### src/rtl/uno_seq.sv
// uno_seq: request sequencer in front of the uno PE. It issues a MAC in one step, or a nonlinear op as ORDER Horner steps plus one scale step, then returns the captured mac_o.
// Optional macro UNO_SEQ_COEFF_WR_EN turns the coefficient ROM into a register table that can be written through the cfg_* ports.
module uno_seq #(
  parameter int BW      = 12,
  parameter int ORDER   = 3,
  parameter int MAC_LAT = 1
) (
  input  logic              clk,
  input  logic              rst_n,
  input  logic              req_valid,
  output logic              req_ready,
  input  logic [1:0]        req_op,
  input  logic [BW-1:0]     req_x,
  input  logic [BW-1:0]     req_y,
  input  logic [2*BW-1:0]   req_z,
  input  logic              req_acc,
  input  logic [2*BW-1:0]   mac_o,
  output logic [1:0]        op,
  output logic [BW-1:0]     X,
  output logic [BW-1:0]     Y,
  output logic [2*BW-1:0]   Z,
  output logic [BW-1:0]     coeff,
  output logic              first_cycle,
  output logic              last_cycle,
  output logic              acc_en,
  output logic              res_valid,
  input  logic              res_ready,
  output logic [2*BW-1:0]   res_data
`ifdef UNO_SEQ_COEFF_WR_EN
  ,
  input  logic                      cfg_we,
  input  logic [1:0]                cfg_op,
  input  logic [$clog2(ORDER)-1:0]  cfg_idx,
  input  logic [BW-1:0]             cfg_data
`endif
);

  localparam int SW = $clog2(ORDER + 1);
  localparam int DW = (MAC_LAT > 1) ? $clog2(MAC_LAT) : 1;
  localparam logic [SW-1:0] STEP_LAST  = SW'(ORDER);
  localparam logic [DW-1:0] DRAIN_LAST = DW'(MAC_LAT - 1);

  typedef enum logic [1:0] {S_IDLE, S_ISSUE, S_DRAIN, S_HOLD} state_t;

  state_t              r_state;
  logic [SW-1:0]       r_step;
  logic [DW-1:0]       r_drain;
  logic                r_req_ready;
  logic [1:0]          r_op;
  logic [BW-1:0]       r_x;
  logic [BW-1:0]       r_y;
  logic [2*BW-1:0]     r_z;
  logic [BW-1:0]       r_coeff;
  logic                r_first;
  logic                r_last;
  logic                r_acc_en;
  logic                r_res_valid;
  logic [2*BW-1:0]     r_res_data;

  logic [1:0]          w_nxt_op;
  logic [SW-1:0]       w_nxt_k;
  logic [BW-1:0]       w_nxt_coef;

  // Q4.8 power-on coefficients; entries beyond k=2 are zero for larger ORDER.
  function automatic logic [BW-1:0] coef_default(input logic [1:0] f_op, input logic [SW-1:0] f_k);
    logic [BW-1:0] v;
    v = '0;
    case (f_op)
      2'b01: begin
        if (f_k == SW'(0))      v = BW'(12'h100);
        else if (f_k == SW'(1)) v = BW'(12'h0C0);
        else if (f_k == SW'(2)) v = BW'(12'h090);
        else                    v = '0;
      end
      2'b10: begin
        if (f_k == SW'(0))      v = BW'(12'h100);
        else if (f_k == SW'(1)) v = BW'(12'h100);
        else if (f_k == SW'(2)) v = BW'(12'h080);
        else                    v = '0;
      end
      2'b11: begin
        if (f_k == SW'(0))      v = BW'(12'h000);
        else if (f_k == SW'(1)) v = BW'(12'h100);
        else if (f_k == SW'(2)) v = BW'(12'h080);
        else                    v = '0;
      end
      default: v = '0;
    endcase
    return v;
  endfunction

  // Select which (op, step) the next registered coefficient belongs to.
  always_comb begin
    w_nxt_op = r_op;
    w_nxt_k  = r_step + SW'(1);
    if (r_state == S_IDLE) begin
      w_nxt_op = req_op;
      w_nxt_k  = '0;
    end else begin
      w_nxt_op = r_op;
      w_nxt_k  = r_step + SW'(1);
    end
  end

`ifdef UNO_SEQ_COEFF_WR_EN
  localparam int KW = $clog2(ORDER);

  logic [BW-1:0] r_coef [3][ORDER];
  logic          w_cfg_hit;

  assign w_cfg_hit = cfg_we && (cfg_op != 2'b00) && ({1'b0, cfg_idx} < (KW+1)'(ORDER));

  // Writable coefficient table, reset to the ROM defaults.
  always_ff @(posedge clk or negedge rst_n) begin
    if (!rst_n) begin
      for (int i = 0; i < 3; i++) begin
        for (int k = 0; k < ORDER; k++) begin
          r_coef[i][k] <= coef_default(2'(i + 1), SW'(k));
        end
      end
    end else if (w_cfg_hit) begin
      r_coef[cfg_op - 2'd1][cfg_idx] <= cfg_data;
    end
  end

  // A write landing on the same edge as the coefficient register load is forwarded,
  // so the step in the following cycle sees the table as it stands in that cycle.
  always_comb begin
    w_nxt_coef = '0;
    if ((w_nxt_op != 2'b00) && (w_nxt_k < STEP_LAST)) begin
      if (w_cfg_hit && (cfg_op == w_nxt_op) && (cfg_idx == w_nxt_k[KW-1:0])) begin
        w_nxt_coef = cfg_data;
      end else begin
        w_nxt_coef = r_coef[w_nxt_op - 2'd1][w_nxt_k[KW-1:0]];
      end
    end else begin
      w_nxt_coef = '0;
    end
  end
`else
  // Constant coefficient ROM lookup.
  always_comb begin
    w_nxt_coef = '0;
    if ((w_nxt_op != 2'b00) && (w_nxt_k < STEP_LAST)) begin
      w_nxt_coef = coef_default(w_nxt_op, w_nxt_k);
    end else begin
      w_nxt_coef = '0;
    end
  end
`endif

  // Sequencer FSM; every uno pin and result output is a register loaded here.
  always_ff @(posedge clk or negedge rst_n) begin
    if (!rst_n) begin
      r_state     <= S_IDLE;
      r_step      <= '0;
      r_drain     <= '0;
      r_req_ready <= 1'b0;
      r_op        <= 2'b00;
      r_x         <= '0;
      r_y         <= '0;
      r_z         <= '0;
      r_coeff     <= '0;
      r_first     <= 1'b0;
      r_last      <= 1'b0;
      r_acc_en    <= 1'b0;
      r_res_valid <= 1'b0;
      r_res_data  <= '0;
    end else begin
      case (r_state)
        S_IDLE: begin
          if (req_valid && r_req_ready) begin
            r_state     <= S_ISSUE;
            r_req_ready <= 1'b0;
            r_step      <= '0;
            r_op        <= req_op;
            r_x         <= req_x;
            r_y         <= req_y;
            r_z         <= req_z;
            r_coeff     <= w_nxt_coef;
            r_first     <= (req_op != 2'b00);
            r_last      <= 1'b0;
            r_acc_en    <= (req_op == 2'b00) ? req_acc : 1'b0;
          end else begin
            r_req_ready <= 1'b1;
          end
        end
        S_ISSUE: begin
          r_first <= 1'b0;
          if ((r_op == 2'b00) || (r_step == STEP_LAST)) begin
            r_state  <= S_DRAIN;
            r_drain  <= '0;
            r_last   <= 1'b0;
            r_acc_en <= 1'b0;
          end else begin
            r_step  <= r_step + SW'(1);
            r_coeff <= w_nxt_coef;
            r_last  <= (w_nxt_k == STEP_LAST);
          end
        end
        S_DRAIN: begin
          if (r_drain == DRAIN_LAST) begin
            r_res_data  <= mac_o;
            r_res_valid <= 1'b1;
            r_state     <= S_HOLD;
          end else begin
            r_drain <= r_drain + DW'(1);
          end
        end
        S_HOLD: begin
          if (res_ready) begin
            r_res_valid <= 1'b0;
            r_req_ready <= 1'b1;
            r_state     <= S_IDLE;
          end else begin
            r_res_valid <= 1'b1;
          end
        end
        default: begin
          r_state     <= S_IDLE;
          r_req_ready <= 1'b0;
          r_first     <= 1'b0;
          r_last      <= 1'b0;
          r_acc_en    <= 1'b0;
          r_res_valid <= 1'b0;
        end
      endcase
    end
  end

  assign req_ready   = r_req_ready;
  assign op          = r_op;
  assign X           = r_x;
  assign Y           = r_y;
  assign Z           = r_z;
  assign coeff       = r_coeff;
  assign first_cycle = r_first;
  assign last_cycle  = r_last;
  assign acc_en      = r_acc_en;
  assign res_valid   = r_res_valid;
  assign res_data    = r_res_data;

endmodule

### config.mk
export PLATFORM = asap7
export DESIGN_NAME = uno_seq
export DESIGN_NICKNAME = d
export VERILOG_FILES = /design/src/rtl/uno_seq.sv
export SDC_FILE = /design/constraint.sdc
export NUM_CORES = 1
export LEC_CHECK = 0
export BUFFER_PORTS_ARGS = -buffer_cell BUFx2_ASAP7_75t_R
export CORE_UTILIZATION = 46
export CORNER = WC
export CTS_BUF_LIST = BUFx4_ASAP7_75t_R
export DETAILED_ROUTE_END_ITERATION = 7
export GPL_ROUTABILITY_DRIVEN = 0
export PLACE_DENSITY = 0.75
export SYNTH_ARGS = -nofsm -noshare
export SYNTH_HDL_FRONTEND = slang
export SYNTH_SLANG_ARGS = --single-unit
### constraint.sdc
# times in ps, capacitances in fF
create_clock -name clk -period 475 [get_ports clk]
set_input_delay 95 -clock clk [delete_from_list [all_inputs] [get_ports clk]]
set_output_delay 95 -clock clk [all_outputs]
set_load 5 [all_outputs]
### asap7_excerpts/config.mk
# From asap7/config.mk (excerpt)
# A value set with ?= is a default, which the design's own settings replace.
export DONT_USE_CELLS          = *x1p*_ASAP7* *xp*_ASAP7*
export DONT_USE_CELLS          += SDF* ICG*
export IO_PLACER_H             ?= M4
export IO_PLACER_V             ?= M5
export PLACE_DENSITY ?= 0.60
export MIN_ROUTING_LAYER       ?= M2
export MIN_CLK_ROUTING_LAYER   ?= M4
export MAX_ROUTING_LAYER       ?= M7
### asap7_excerpts/tech.lef
# From asap7/lef/asap7_tech_1x_201209.lef (excerpt)
LAYER M1
  TYPE ROUTING ;
  DIRECTION VERTICAL ;
  PITCH 0.036 ;
  WIDTH 0.018 ;
END M1
LAYER M2
  TYPE ROUTING ;
  DIRECTION HORIZONTAL ;
  WIDTH 0.018 ;
  PITCH 0.045 0.036 ;
END M2
LAYER M3
  TYPE ROUTING ;
  DIRECTION VERTICAL ;
  PITCH 0.036 ;
  WIDTH 0.018 ;
END M3
LAYER M4
  TYPE ROUTING ;
  DIRECTION HORIZONTAL ;
  PITCH 0.048 ;
  WIDTH 0.024 ;
END M4
LAYER M5
  TYPE ROUTING ;
  DIRECTION VERTICAL ;
  PITCH 0.048 ;
  WIDTH 0.024 ;
END M5
LAYER M6
  TYPE ROUTING ;
  DIRECTION HORIZONTAL ;
  PITCH 0.064 ;
  WIDTH 0.032 ;
END M6
LAYER M7
  TYPE ROUTING ;
  DIRECTION VERTICAL ;
  PITCH 0.064 ;
  WIDTH 0.032 ;
  TYPE ROUTING ;
  DIRECTION VERTICAL ;
END M7
# From asap7/lef/asap7sc7p5t_28_R_1x_220121a.lef (excerpt)
SITE asap7sc7p5t
  CLASS CORE ;
  SIZE 0.054 BY 0.270 ;
END asap7sc7p5t
### asap7_excerpts/setRC.tcl
# From asap7/setRC.tcl (excerpt)
# kohm/um and fF/um, for estimates until the routed wires are extracted.
set_layer_rc -layer M2 -resistance 4.62311E-02 -capacitance 1.84542E-01
set_layer_rc -layer M3 -resistance 3.63251E-02 -capacitance 1.53955E-01
set_layer_rc -layer M4 -resistance 2.03083E-02 -capacitance 1.89434E-01
set_layer_rc -layer M5 -resistance 1.93005E-02 -capacitance 1.71593E-01
set_layer_rc -layer M6 -resistance 1.18619E-02 -capacitance 1.76146E-01
set_layer_rc -layer M7 -resistance 1.25311E-02 -capacitance 1.47030E-01
set_wire_rc -signal -resistance 3.23151E-02 -capacitance 1.73323E-01
set_wire_rc -clock -resistance 5.13971E-02 -capacitance 1.44549E-01
### asap7_excerpts/cells.lib
/* An excerpt, not the whole library; the values are those that the flow read. It holds, for a
   selection of cell families, the type with the most total area after synthesis of run 1. It also
   covers part of the worst setup path after synthesis of run 1. Some of that path's arcs have their
   delay table, in full. Where several tables fit an arc's edges, the slowest sets its delay; tables
   that set no delay on this path are left out. Further tables are examples, with their first few
   index points only. All files have the units and conditions of the first. Everything else is left
   out. */
/* asap7/lib/NLDM/asap7sc7p5t_AO_RVT_SS_nldm_211120.lib.gz */
library (asap7sc7p5t_AO_RVT_SS_nldm_211120) {
  delay_model : table_lookup;
  capacitive_load_unit (1,ff);
  leakage_power_unit : "1pW";
  time_unit : "1ps";
  voltage_unit : "1V";
  nom_temperature : 100;
  nom_voltage : 0.63;
  operating_conditions (PVT_0P63V_100C) {
    process : 1;
    temperature : 100;
    voltage : 0.63;
  }
  lu_table_template (delay_template_7x7_x1) {
    variable_1 : input_net_transition;
    variable_2 : total_output_net_capacitance;
  }
  cell (AO21x1_ASAP7_75t_R) {
    area : 0.08748;
    leakage_power () {
      value : 1595.57;
    }
    pin (Y) {
      direction : output;
      function : "(A1 * A2) + (B)";
    }
    pin (A1) {
      direction : input;
      capacitance : 0.514506;
      rise_capacitance : 0.514506;
      fall_capacitance : 0.50706;
    }
    pin (A2) {
      direction : input;
      capacitance : 0.528252;
      rise_capacitance : 0.528014;
      fall_capacitance : 0.528252;
    }
    pin (B) {
      direction : input;
      capacitance : 0.529141;
      rise_capacitance : 0.525341;
      fall_capacitance : 0.529141;
    }
  }
  cell (AO21x2_ASAP7_75t_R) {
    area : 0.10206;
    pin (Y) {
      direction : output;
      function : "(A1 * A2) + (B)";
      timing () {
        related_pin : "B";
        timing_sense : positive_unate;
        timing_type : combinational;
        when : "(!A1 * A2)";
        cell_rise (delay_template_7x7_x1) {
          index_1 ("5, 10, 20, 40, 80, 160, 320");
          index_2 ("1.44, 2.88, 5.76, 11.52, 23.04, 46.08, 92.16");
          values ( \
            "22.1918, 27.3728, 36.9322, 55.5655, 92.5565, 166.349, 313.865", \
            "24.0494, 29.1886, 38.7344, 57.4128, 94.4022, 168.219, 315.714", \
            "27.6767, 32.8423, 42.4477, 61.111, 98.126, 171.934, 319.459", \
            "34.3185, 39.5038, 49.1006, 67.7856, 104.816, 178.659, 326.168", \
            "43.6878, 49.0631, 58.7324, 77.4608, 114.496, 188.282, 335.818", \
            "56.7503, 62.4705, 72.2913, 90.956, 128.126, 201.948, 349.334", \
            "74.1093, 80.5104, 90.7741, 109.527, 146.493, 220.4, 368.491" \
          );
        }
      }
    }
    pin (A1) {
      direction : input;
      capacitance : 0.514953;
      rise_capacitance : 0.514953;
      fall_capacitance : 0.508024;
    }
    pin (A2) {
      direction : input;
      capacitance : 0.529686;
      rise_capacitance : 0.529686;
      fall_capacitance : 0.529582;
    }
    pin (B) {
      direction : input;
      capacitance : 0.530288;
      rise_capacitance : 0.526534;
      fall_capacitance : 0.530288;
    }
  }
}
/* asap7/lib/NLDM/asap7sc7p5t_INVBUF_RVT_SS_nldm_220122.lib.gz */
library (asap7sc7p5t_INVBUF_RVT_SS_nldm_211120) {
  lu_table_template (delay_template_7x7_x1) {
    variable_1 : input_net_transition;
    variable_2 : total_output_net_capacitance;
  }
  cell (INVx2_ASAP7_75t_R) {
    area : 0.05832;
    pin (Y) {
      direction : output;
      function : "!A";
      timing () {
        related_pin : "A";
        timing_sense : negative_unate;
        timing_type : combinational;
        cell_rise (delay_template_7x7_x1) {
          index_1 ("5, 10, 20, 40, 80, 160, 320");
          index_2 ("1.44, 2.88, 5.76, 11.52, 23.04, 46.08, 92.16");
          values ( \
            "9.24584, 13.9292, 23.2217, 41.7422, 78.5059, 152.194, 299.513", \
            "10.9434, 15.7006, 24.985, 43.476, 80.2601, 153.899, 301.223", \
            "14.43, 19.3887, 28.6687, 47.0249, 83.9176, 157.628, 304.745", \
            "19.1038, 26.0429, 36.1645, 54.5015, 91.3986, 164.954, 312.827", \
            "25.2373, 34.8508, 49.1032, 69.9361, 106.631, 179.957, 326.987", \
            "33.0349, 46.119, 65.9546, 95.3076, 137.415, 210.504, 357.275", \
            "42.7588, 60.8245, 88.3944, 128.872, 187.182, 271.311, 419" \
          );
        }
      }
    }
    pin (A) {
      direction : input;
      capacitance : 1.10936;
      rise_capacitance : 1.10936;
      fall_capacitance : 1.10765;
    }
  }
}
/* asap7/lib/NLDM/asap7sc7p5t_SEQ_RVT_SS_nldm_220123.lib */
library (asap7sc7p5t_SEQ_RVT_SS_nldm_220123) {
  power_lut_template (passive_power_template_7x1) {
    variable_1 : input_transition_time;
  }
  cell (DFFASRHQNx1_ASAP7_75t_R) {
    area : 0.37908;
    leakage_power () {
      value : 4004.39;
    }
    pin (QN) {
      direction : output;
      function : "IQN";
    }
    pin (CLK) {
      direction : input;
      capacitance : 0.433982;
      rise_capacitance : 0.433982;
      fall_capacitance : 0.433396;
      internal_power () {
        when : "(!D * !RESETN * !SETN * !QN)";
        rise_power (passive_power_template_7x1) {
          index_1 ("5, 10");
          values ( \
            "0.212268, 0.210696" \
          );
        }
      }
    }
    pin (D) {
      direction : input;
      capacitance : 0.527811;
      rise_capacitance : 0.527811;
      fall_capacitance : 0.521693;
    }
    pin (RESETN) {
      direction : input;
      capacitance : 0.704025;
      rise_capacitance : 0.704025;
      fall_capacitance : 0.701066;
    }
    pin (SETN) {
      direction : input;
      capacitance : 1.02641;
      rise_capacitance : 1.02641;
      fall_capacitance : 1.0259;
    }
    ff (IQN,IQNN) {
      clear : "!SETN";
      clocked_on : "CLK";
      next_state : "!D";
      preset : "!RESETN";
    }
  }
}
/* asap7/lib/NLDM/asap7sc7p5t_SIMPLE_RVT_SS_nldm_211120.lib.gz */
library (asap7sc7p5t_SIMPLE_RVT_SS_nldm_211120) {
  lu_table_template (delay_template_7x7_x1) {
    variable_1 : input_net_transition;
    variable_2 : total_output_net_capacitance;
  }
  cell (AND2x2_ASAP7_75t_R) {
    area : 0.08748;
    leakage_power () {
      value : 2258.46;
    }
    pin (Y) {
      direction : output;
      function : "(A * B)";
      timing () {
        related_pin : "B";
        timing_sense : positive_unate;
        timing_type : combinational;
        cell_rise (delay_template_7x7_x1) {
          index_1 ("5, 10, 20, 40, 80, 160, 320");
          index_2 ("1.44, 2.88, 5.76, 11.52, 23.04, 46.08, 92.16");
          values ( \
            "27.9971, 33.6814, 43.6938, 62.556, 99.6417, 173.513, 321.044", \
            "29.6422, 35.3243, 45.3045, 64.2141, 101.282, 175.126, 322.664", \
            "32.8624, 38.5289, 48.544, 67.4141, 104.511, 178.392, 325.949", \
            "39.1545, 44.7979, 54.791, 73.6516, 110.788, 184.788, 332.309", \
            "48.3686, 54.1786, 64.3634, 83.3068, 120.4, 194.307, 341.884", \
            "61.0362, 67.081, 77.093, 96.362, 133.583, 207.427, 354.98", \
            "77.367, 84.0879, 94.6544, 113.627, 150.68, 225.064, 372.528" \
          );
        }
      }
    }
    pin (A) {
      direction : input;
      capacitance : 0.447496;
      rise_capacitance : 0.447496;
      fall_capacitance : 0.437154;
    }
    pin (B) {
      direction : input;
      capacitance : 0.490388;
      rise_capacitance : 0.489888;
      fall_capacitance : 0.490388;
    }
  }
}
== The excerpt's cells in the synthesized netlist of run 1 ==
{| class="wikitable"
|+ Cells by type
! cell !! count !! total area (um^2)
|-
| DFFASRHQNx1 || 87 || 32.980
|-
| AO21x1 || 71 || 6.211
|-
| AND2x2 || 57 || 4.986
|-
| AO21x2 || 8 || 0.816
|-
| INVx2 || 1 || 0.058
|-
| other types (27) || 184 || 13.370
|-
| all cells || 408 || 58.422
|}

== Worst setup path after synthesis of run 1, arc by arc ==
No wires, ideal clock.

* Kind: reg-to-reg
* Clock arrival at the launching flip-flop: 0.0 ps

{| class="wikitable"
|+ Arcs
! cell !! timing arc !! edge in and out !! input slew (ps) !! fanout !! load (fF) !! arc delay (ps)
|-
| DFFASRHQNx1 || CLK->QN || rise->fall || 0.0 || 4 || 2.54 || 98.7
|-
| INVx2 || A->Y || fall->rise || 56.6 || 4 || 6.47 || 43.9
|-
| AND4x2 || C->Y || rise->rise || 57.2 || 8 || 7.08 || 86.1
|-
| BUFx6f || A->Y || rise->rise || 65.8 || 10 || 5.99 || 42.8
|-
| AND2x2 || B->Y || rise->rise || 22.2 || 1 || 0.53 || 30.0
|-
| AO21x2 || B->Y || rise->rise || 12.4 || 1 || 0.53 || 21.7
|}

* Arrival time: 323.2 ps
* Required time: 440.5 ps
* Slack: 117.3 ps

==> results of run 1 <==
## Yosys cell counts, types with 2 or more instances
cell type / instances
INVx1: 90
DFFASRHQNx1: 87
AO21x1: 71
AND2x2: 57
NOR2x1: 25
BUFx2: 16
AO21x2: 8
BUFx6f: 8
AND3x1: 5
BUFx3: 4
OA21x2: 4
OAI21x1: 4
AND4x1: 3
AO221x1: 2
AO32x1: 2
OA211x2: 2
OR2x2: 2
OR3x1: 2
OR4x1: 2
XOR2x2: 2
## registers in the layout, indices dropped and copies added, names as in the netlist, 2 cells and up
name	flops
r_state	2
r_step	2
Y	12
op	2
res_data	24
X	12
coeff	4
Z	24
## final timing paths
check                                     to  depth (start not counted)
worst max-delay path                   op[1]                          2
worst min-delay path            res_data[19]                          1
worst max register to register          Z[2]                          5
worst min register to register    last_cycle                          1
max in group asynchronous          req_ready                          2
min in group clk                 res_data[4]                          2
## final cells by class
type,instances,area [sq um],share of cell area [%]
Clock buffer,10,1.02,1.34
Clock inverter,3,0.190,0.249
Inverter,91,3.99,5.25
Timing Repair Buffer,172,12.8,16.7
Tap cell,82,2.39,3.14
Sequential cell,87,33.0,43.3
Tie cell,95,4.16,5.46
Multi-Input combinational cell,200,18.7,24.5
## power groups by stage
stage | registers (mW) | clock network (mW) | logic (mW)
after floorplan | 0.316 | 0 | 0.390
after global placement | 0.322 | 0 | 0.489
after detailed placement | 0.324 | 0 | 0.493
after CTS | 0.320 | 0.0839 | 0.495
after global routing | 0.324 | 0.0890 | 0.514
final | 0.319 | 0.0821 | 0.493
## through the flow
step,hold slack (ps),cells
4_1_cts,27.4,740
3_5_place_dp,82.3,727
3_3_place_gp,82.9,727
6_report,25.5,740
2_1_floorplan,66.8,501
5_1_grt,22.1,740
## worst max-delay path: stages (launching register included)
cell	delay, ps
DFFASRHQNx1	120
INVx1	43
BUFx2	53
## cells by family (layout without fill, tap and decap cells)
kind of cell	count (synthesis)	in the layout
buffers and inverters	119	276
AND/OR/NAND/NOR	102	102
AO/OA/AOI/OAI	96	96
flip-flops	87	87
other	2	95
XOR/XNOR	2	2
## per-layer routing
layer | GRT usage (%) | vias to the layer above | wire length (microns)
M1 | - | 1635 | -
M2 | 18.6 | 2241 | 448
M3 | 16.0 | 356 | 539
M4 | 3.44 | 96 | 142
M5 | 4.34 | 2 | 84
M6 | 0 | 0 | 0
M7 | 0 | - | 0
==> results.md, run 1 <==
* Dominant cells by area after synthesis: DFFASRHQNx1, AO21x1, AND2x2
* Final instance area at 76.2 sq um
* Vias per cell at 5.85
* Clk buf depth at 2
* Initial Util at 47.0%
* Number of global-route vias before repair at 4,239
* Maximum vdd drop at 0.00654 V
* RSZ-0062 raised after global routing: no
* Drt drc at 0
* Critical path startpoint: op[1]
* Via count at 4,330
* R2r setup slk at 76 ps
* DRT Pass-1 Iters at 3
* Mapped Area at 58.4 sq um
* Post-synthesis average cell area at 0.143 sq um
* Net Sw Frac at 43.3%
* Max_cap viols at 0
* Sequential cell area fraction in the yosys report at 56.5%
* Crit path capture type: primary output
* Core box area at 124 sq um
* H-tree depth at 3
* Hold crit path type: primary input to asynchronous set/reset pin
* PD cells at 11,700 nW/um^2
* Number of synthesis warnings at 1
* Top_reg_cell synth: DFFASRHQNx1
* GRT Overall Usage at 8.51%
* Die Y at 13.3 microns
* Hpwl dp at 953 microns
* Synthesized-area fraction occupied by and/or/nand/nor cells at 15.7%
* #FFs+latches synth at 87
* Postcts setup bufs at 0
* I/O pins at 170
* Cell-internal power at 0.506 mW
* Routed length per instance at 1.64 microns
* Post-route setup slack at 71.0 ps
* Setup WS pre-CTS at 78.9 ps
* Adder-Cell Fraction of Synth Area at 0%
* Final core area utilization at 61.3%
* PostCTS Resize Cnt at 0
* Largest family of logic cells by synthesized area: simple AND/OR/NAND/NOR gates
* Setup Viol. Count Final at 0
* Slew HR at 40.4%
* Die width at 13.3 microns
* Peak Freq at 2.48 GHz
* Final worst path period share at 85.0%
* Post-DRT Antenna Nets at 0
* Post-Route WL at 1.21 mm
* Final Net Count at 735
* Worst-margin pin slew at 191 ps
* Fin. max-slew vios at 0
* Share of cells above drive strength 1 at 40.4%
* Unique masters post-synth at 32
* Worst flop-to-flop path startpoint: req_ready
* Commonest non-fill, non-tap cell in the layout: BUFx2
* Setup TNS at 0 ps
* Commonest cells after routing, fill and taps aside: BUFx2, INVx1, DFFASRHQNx1, TIEHIx1, AO21x1
* Clk sink count at 87
* Initial DRC Count at 95
* Final Hold Vio Count at 0
* PortBufs at 161
* First-pass GRT wire length at 1.95 mm
* Status: finished clean
* XOR/XNOR Fraction of Synth Area at 0.549%
* Worst Path Max Fanout at 5
* CP arrival at 309 ps
* Number of diodes at 0
* CTS tree: done
* Crit Path Class: flip-flop to primary output
* Clk_skew at 7.56 ps
* Ys async rst share at 100%
* Req. time, crit path at 380 ps
* GR Overflow Total at 0
* Die area at 176 sq um
* Cell Rows at 41
* Critical Path Source Type: flip-flop
* Clock Power Share at 9.2%
* Sequential share of power at 35.7%
* Tot Pwr at 0.894 mW
* Largest net degree at the start of global routing at 49
* Fillcell total at 706
* Clock latency on the worst-skew pair at 92 ps
* Power share of the combinational group at 55.1%
* Hold-fix buffers, CTS at 0
* Clock Root Buffer: BUFx4
* Leakage at 735 nW
* Minimum clock period at 404 ps
* Mapped Cells at 408
* Reg clk slew, reported paths at 37 ps
* Area growth syn-to-layout at 30.4%
* Yosys top cell by area: DFFASRHQNx1
* Placed Area at 75.0 sq um
* Compound-Gate Fraction of Synth Area at 15.7%
* Sw Pwr at 0.387 mW
* Top-area cell type share of the netlist area at 56.5%
* Clock buffer count from CTS at 9
Power figures use the tool's default switching activity.
==> run 2, diff against run 1 <==
- CORE_UTILIZATION: 46 -> 52
- PLACE_DENSITY: 0.75 -> 0.83
==> results.md, run 2 (same netlist as run 1, synthesis figures left out) <==
* CTS tree: done
* Vias per cell at 5.89 (+0.59%)
* Minimum clock period at 423 ps (+18.8 ps)
* Commonest cells after routing, fill and taps aside: BUFx2, INVx1, DFFASRHQNx1, TIEHIx1, AO21x1
* Req. time, crit path at 564 ps (+184 ps)
* First-pass GRT wire length at 1.97 mm (+0.72%)
* Leakage at 745 nW (+1.4%)
* Peak Freq at 2.37 GHz (-4.4%)
* Die Y at 12.6 microns (-5.0%)
* PortBufs at 161 (unchanged)
* Clock latency on the worst-skew pair at 93 ps (about the same)
* Clock buffer count from CTS at 9 (unchanged)
* Crit Path Class: flip-flop to flip-flop
* Area growth syn-to-layout at 30.6%
* Clk_skew at 5.83 ps (-1.74 ps)
* Number of diodes at 0 (unchanged)
* Critical Path Source Type: flip-flop
* Core box area at 108 sq um (-13%)
* Fillcell total at 576 (-18%)
* Setup Viol. Count Final at 0 (unchanged)
* Die width at 12.6 microns (-5.0%)
* Register area at 33.0 sq um (unchanged)
* DRT Pass-1 Iters at 3 (unchanged)
* Commonest non-fill, non-tap cell in the layout: BUFx2
* GR Overflow Total at 0 (unchanged)
* Share of cells above drive strength 1 at 40.5% (+0.090 points)
* Crit path capture type: flip-flop
* Final Net Count at 733 (-0.27%)
* Clock Root Buffer: BUFx4
* Clk sink count at 87 (unchanged)
* Hpwl dp at 985 microns (+3.4%)
* Postcts setup bufs at 0 (unchanged)
* Clk buf depth at 2 (unchanged)
* Final worst path period share at 89.0% (+4.0 points)
* Reg clk slew, reported paths at 41 ps (+4 ps)
* Worst-margin pin slew at 215 ps (+24.6 ps)
* Worst Path Max Fanout at 48 (+43)
* CP arrival at 512 ps (+203 ps)
* Final Hold Vio Count at 0 (unchanged)
* Drt drc at 0 (unchanged)
* Post-DRT Antenna Nets at 0 (unchanged)
* H-tree depth at 3 (unchanged)
* I/O pins at 170 (unchanged)
* PD cells at 11,800 nW/um^2 (+0.90%)
* Maximum vdd drop at 0.00654 V (about the same)
* Largest net degree at the start of global routing at 55 (+12%)
* Setup TNS at 0 ps (unchanged)
* Hold-fix buffers, CTS at 0 (unchanged)
* Multi-input gate area at 18.7 sq um (unchanged)
* Die area at 159 sq um (-9.8%)
* Fin. max-slew vios at 0 (unchanged)
* Initial DRC Count at 107 (+13%)
* Slew HR at 32.7% (-7.7 points)
* Status: finished clean
* PostCTS Resize Cnt at 0 (unchanged)
* GRT Overall Usage at 9.44% (+0.93 points)
* Hold Slack at 25.4 ps (-0.0754 ps)
* RSZ-0062 raised after global routing: no
* Number of global-route vias before repair at 4,153 (-2.0%)
* Hold crit path type: primary input to flip-flop
* Max_cap viols at 0 (unchanged)
* Routed length per instance at 1.69 microns (+2.8%)
* Initial Util at 54.1% (+7.1 points)
* Via count at 4,326 (-0.092%)
* Cell Rows at 38 (-7.3%)
* Post-Route WL at 1.24 mm (+2.1%)
==> run 2: cell types whose count changed in the layout (fill, tap and decap cells not counted) <==
cell | before | now
BUFx4 | 11 | 10
INVx3 | 1 | 2
BUFx6f | 1 | 3
BUFx2 | 166 | 162
INVx5 | 0 | 1
INVx6 | 0 | 2
==> run 2: critical path, stage by stage (launching register included) <==
cell         delay [ps]
DFFASRHQNx1         127
BUFx2                60
INVx1                42
AND2x2               44
BUFx6f               60
NOR2x1               34
AO21x1               38
==> run 2: stage by stage <==
step	instances	area [sq um]	util (%)	power [mW]	worst slack [ps]
6_report	735	76.3	70.6	0.904	52.3
5_1_grt	735	76.3	70.6	0.935	33.0
4_1_cts	735	76.3	70.6	0.908	59.2
3_5_place_dp	719	74.8	69.2	0.817	62.1
3_3_place_gp	719	74.8	69.2	0.809	73.5
2_1_floorplan	501	62.5	-	0.706	117
==> run 2: final timing paths <==
path | startpoint | to | slack [ps] | cells past startpoint
worst max-delay path | r_state[1] | res_data[12] | 52 | 6
worst min-delay path | mac_o[11] | res_data[11] | 25 | 2
worst max register to register | r_state[1] | res_data[12] | 52 | 6
worst min register to register | first_cycle | first_cycle | 84 | 1
max in group asynchronous | rst_n | r_state[0] | 277 | 2
min in group asynchronous | rst_n | res_data[23] | 25 | 1
==> run 2: layer usage <==
metal / vias up / routed length (microns) / global-route usage (%)
M3: 327 / 563 / 17.4
M6: 0 / 0 / 0
M7: - / 0 / 0
M2: 2261 / 438 / 21.6
M1: 1634 / - / -
M4: 104 / 140 / 2.98
M5: 0 / 98 / 4.96
==> run 2: final cells by class <==
class                   instances  share of cell area, %
tie cells                      95                   5.45
clock buffers                   9                   1.20
inverters                      91                   5.24
clock inverters                 7                  0.783
multi-input cells             200                   24.5
flip-flops and latches         87                   43.2
repair buffers                170                   16.7
well taps                      76                   2.90
==> run 2: power breakdown <==
part / internal (mW) / total [mW] / switching (mW)
clock network: 0.0328 / 0.0921 / 0.0594
logic: 0.197 / 0.491 / 0.293
registers: 0.277 / 0.320 / 0.0431
==> run 3, diff against run 2 <==
- CORE_UTILIZATION: 52 -> 45
- PLACE_DENSITY: 0.83 -> 0.74
==> results.md, run 3 (same netlist as run 1, synthesis figures left out) <==
* Post-route setup slack at 73.4 ps (+21.2 ps)
* Sequential share of power at 35.4% (about the same)
* Drt drc at 0 (unchanged)
* Placed Area at 74.9 sq um (+0.19%)
* Vias per cell at 5.77 (-2.0%)
* GRT M4 Usage at 4.01% (+1.0 points)
* Req. time, crit path at 380 ps (-184 ps)
* Final core area utilization at 60.8% (-9.8 points)
* Clk_skew at 5.29 ps (-0.533 ps)
* GR Overflow Total at 0 (unchanged)
* Leakage at 739 nW (-0.83%)
* Clock buffer count from CTS at 9 (unchanged)
* DRT Pass-1 Iters at 2 (-1)
* Final Hold Vio Count at 0 (unchanged)
* First-pass GRT wire length at 1.95 mm (-0.66%)
* Initial Util at 46.5% (-7.5 points)
* Die width at 13.4 microns (+6.3%)
* Crit path capture type: primary output
* Hpwl dp at 968 microns (-1.7%)
* Largest net degree at the start of global routing at 49 (-11%)
* Worst flop-to-flop path startpoint: r_state[1]
* H-tree depth at 3 (unchanged)
* Setup WS pre-CTS at 88.7 ps (+26.6 ps)
* M3 Use GR at 14.5% (-2.9 points)
* CTS tree: done
* Status: finished clean
* Sw Pwr at 0.390 mW (-1.4%)
* Clk sink count at 87 (unchanged)
* Postcts setup bufs at 0 (unchanged)
* Commonest cells after routing, fill and taps aside: BUFx2, INVx1, DFFASRHQNx1, TIEHIx1, AO21x1
* Critical path startpoint: op[1]
* Core box area at 126 sq um (+16%)
* Number of global-route vias before repair at 4,134 (-0.46%)
* Final Net Count at 733 (unchanged)
* Minimum clock period at 402 ps (-21.2 ps)
* Clk buf depth at 2 (unchanged)
* PostCTS Resize Cnt at 0 (unchanged)
* Share of cells above drive strength 1 at 40.5% (unchanged)
* Clock Root Buffer: BUFx4
* Die Y at 13.4 microns (+6.3%)
* M2 Resource Use GR at 19.6% (-2.0 points)
* Fillcell total at 721 (+25%)
* Reg clk slew, reported paths at 39 ps (-2 ps)
* Maximum vdd drop at 0.00350 V (-46%)
* Final worst path period share at 84.5% (-4.5 points)
* Crit Path Class: flip-flop to primary output
* Hold crit path type: primary input to asynchronous set/reset pin
* Post-DRT Antenna Nets at 0 (unchanged)
* Final instance area at 76.3 sq um (about the same)
* Post-Route WL at 1.23 mm (-1.0%)
* Cell-internal power at 0.507 mW (about the same)
* PortBufs at 161 (unchanged)
* Net Sw Frac at 43.4% (-0.36 points)
* Fin. max-slew vios at 0 (unchanged)
* Setup Viol. Count Final at 0 (unchanged)
* Setup TNS at 0 ps (unchanged)
* Area growth syn-to-layout at 30.6% (about the same)
* Worst-margin pin slew at 186 ps (-29.5 ps)
* Max_cap viols at 0 (unchanged)
* Commonest non-fill, non-tap cell in the layout: BUFx2
* CP arrival at 307 ps (-205 ps)
* Peak Freq at 2.49 GHz (+5.3%)
* R2r setup slk at 80 ps (+28 ps)
* RSZ-0062 raised after global routing: no
* Worst Path Max Fanout at 5 (-90%)
* Slew HR at 41.9% (+9.2 points)
* Clock latency on the worst-skew pair at 91 ps (-2 ps)
* Via count at 4,272 (-1.2%)
* Cell Rows at 41 (+7.9%)
* Tot Pwr at 0.899 mW (-0.54%)
* Routed length per instance at 1.66 microns (-1.8%)
* Die area at 179 sq um (+13%)
* I/O pins at 170 (unchanged)
* Critical Path Source Type: flip-flop
* Power share of the combinational group at 55.0% (+0.6 points)
* GRT Overall Usage at 8.46% (-0.98 points)
* PD cells at 11,800 nW/um^2 (-0.56%)
* Most used routing layer: M2
* Initial DRC Count at 111 (+3.7%)
* Hold-fix buffers, CTS at 0 (unchanged)
* Clock Power Share at 9.6% (-0.6 points)
* Number of diodes at 0 (unchanged)
## run 3: cell types whose count changed in the layout (fill, tap and decap cells not counted)
cell / before / now
INVx5: 1 / 0
INVx2: 3 / 6
BUFx6f: 3 / 4
INVx3: 2 / 1
INVx6: 2 / 0
BUFx2: 162 / 164
BUFx4: 10 / 11
BUFx3: 2 / 1
BUFx5: 2 / 0
## run 3: routing by layer
| layer | share of wire [%] | routed length (microns) |
|---|---|---|
| M7 | 0 | 0 |
| M6 | 0 | 0 |
| M5 | 7.1 | 87 |
| M4 | 14 | 166 |
| M3 | 43 | 522 |
| M2 | 37 | 451 |
## run 3: final cells by class
| cell class | count | area [sq um] | area share [%] |
|---|---|---|---|
| inverter | 91 | 3.99 | 5.24 |
| clock buffer | 10 | 1.02 | 1.34 |
| multi-input combinational | 200 | 18.7 | 24.5 |
| tie | 95 | 4.16 | 5.45 |
| tap | 82 | 2.39 | 3.13 |
| timing repair buffer | 170 | 12.7 | 16.7 |
| sequential | 87 | 33.0 | 43.2 |
| clock inverter | 6 | 0.365 | 0.478 |
## run 3: power groups by stage
| stage | Combinational, mW | Clock (mW) | Sequential, mW |
|---|---|---|---|
| final | 0.494 | 0.0861 | 0.318 |
| after global routing | 0.516 | 0.0935 | 0.323 |
| after CTS | 0.497 | 0.0881 | 0.319 |
| after detailed placement | 0.495 | 0 | 0.323 |
| after global placement | 0.492 | 0 | 0.322 |
| after floorplan | 0.390 | 0 | 0.316 |
## run 3: through the flow
stage,std cells,hold slack (ps)
2_1_floorplan,501,66.8
3_3_place_gp,725,82.7
3_5_place_dp,725,83.4
4_1_cts,741,25.3
5_1_grt,741,20.0
6_report,741,26.9
## run 3: worst max-delay path, stage by stage, from the launching register on
cell and delay, ps:
DFFASRHQNx1 119, INVx1 43, BUFx2 53
## run 3: worst paths after layout
kind,endpoint,cells after the start
worst max-delay path,op[1],2
worst min-delay path,res_data[21],1
worst max register to register,Y[1],4
worst min register to register,first_cycle,1
max in group asynchronous,res_data[0],2
min in group clk,res_data[13],2
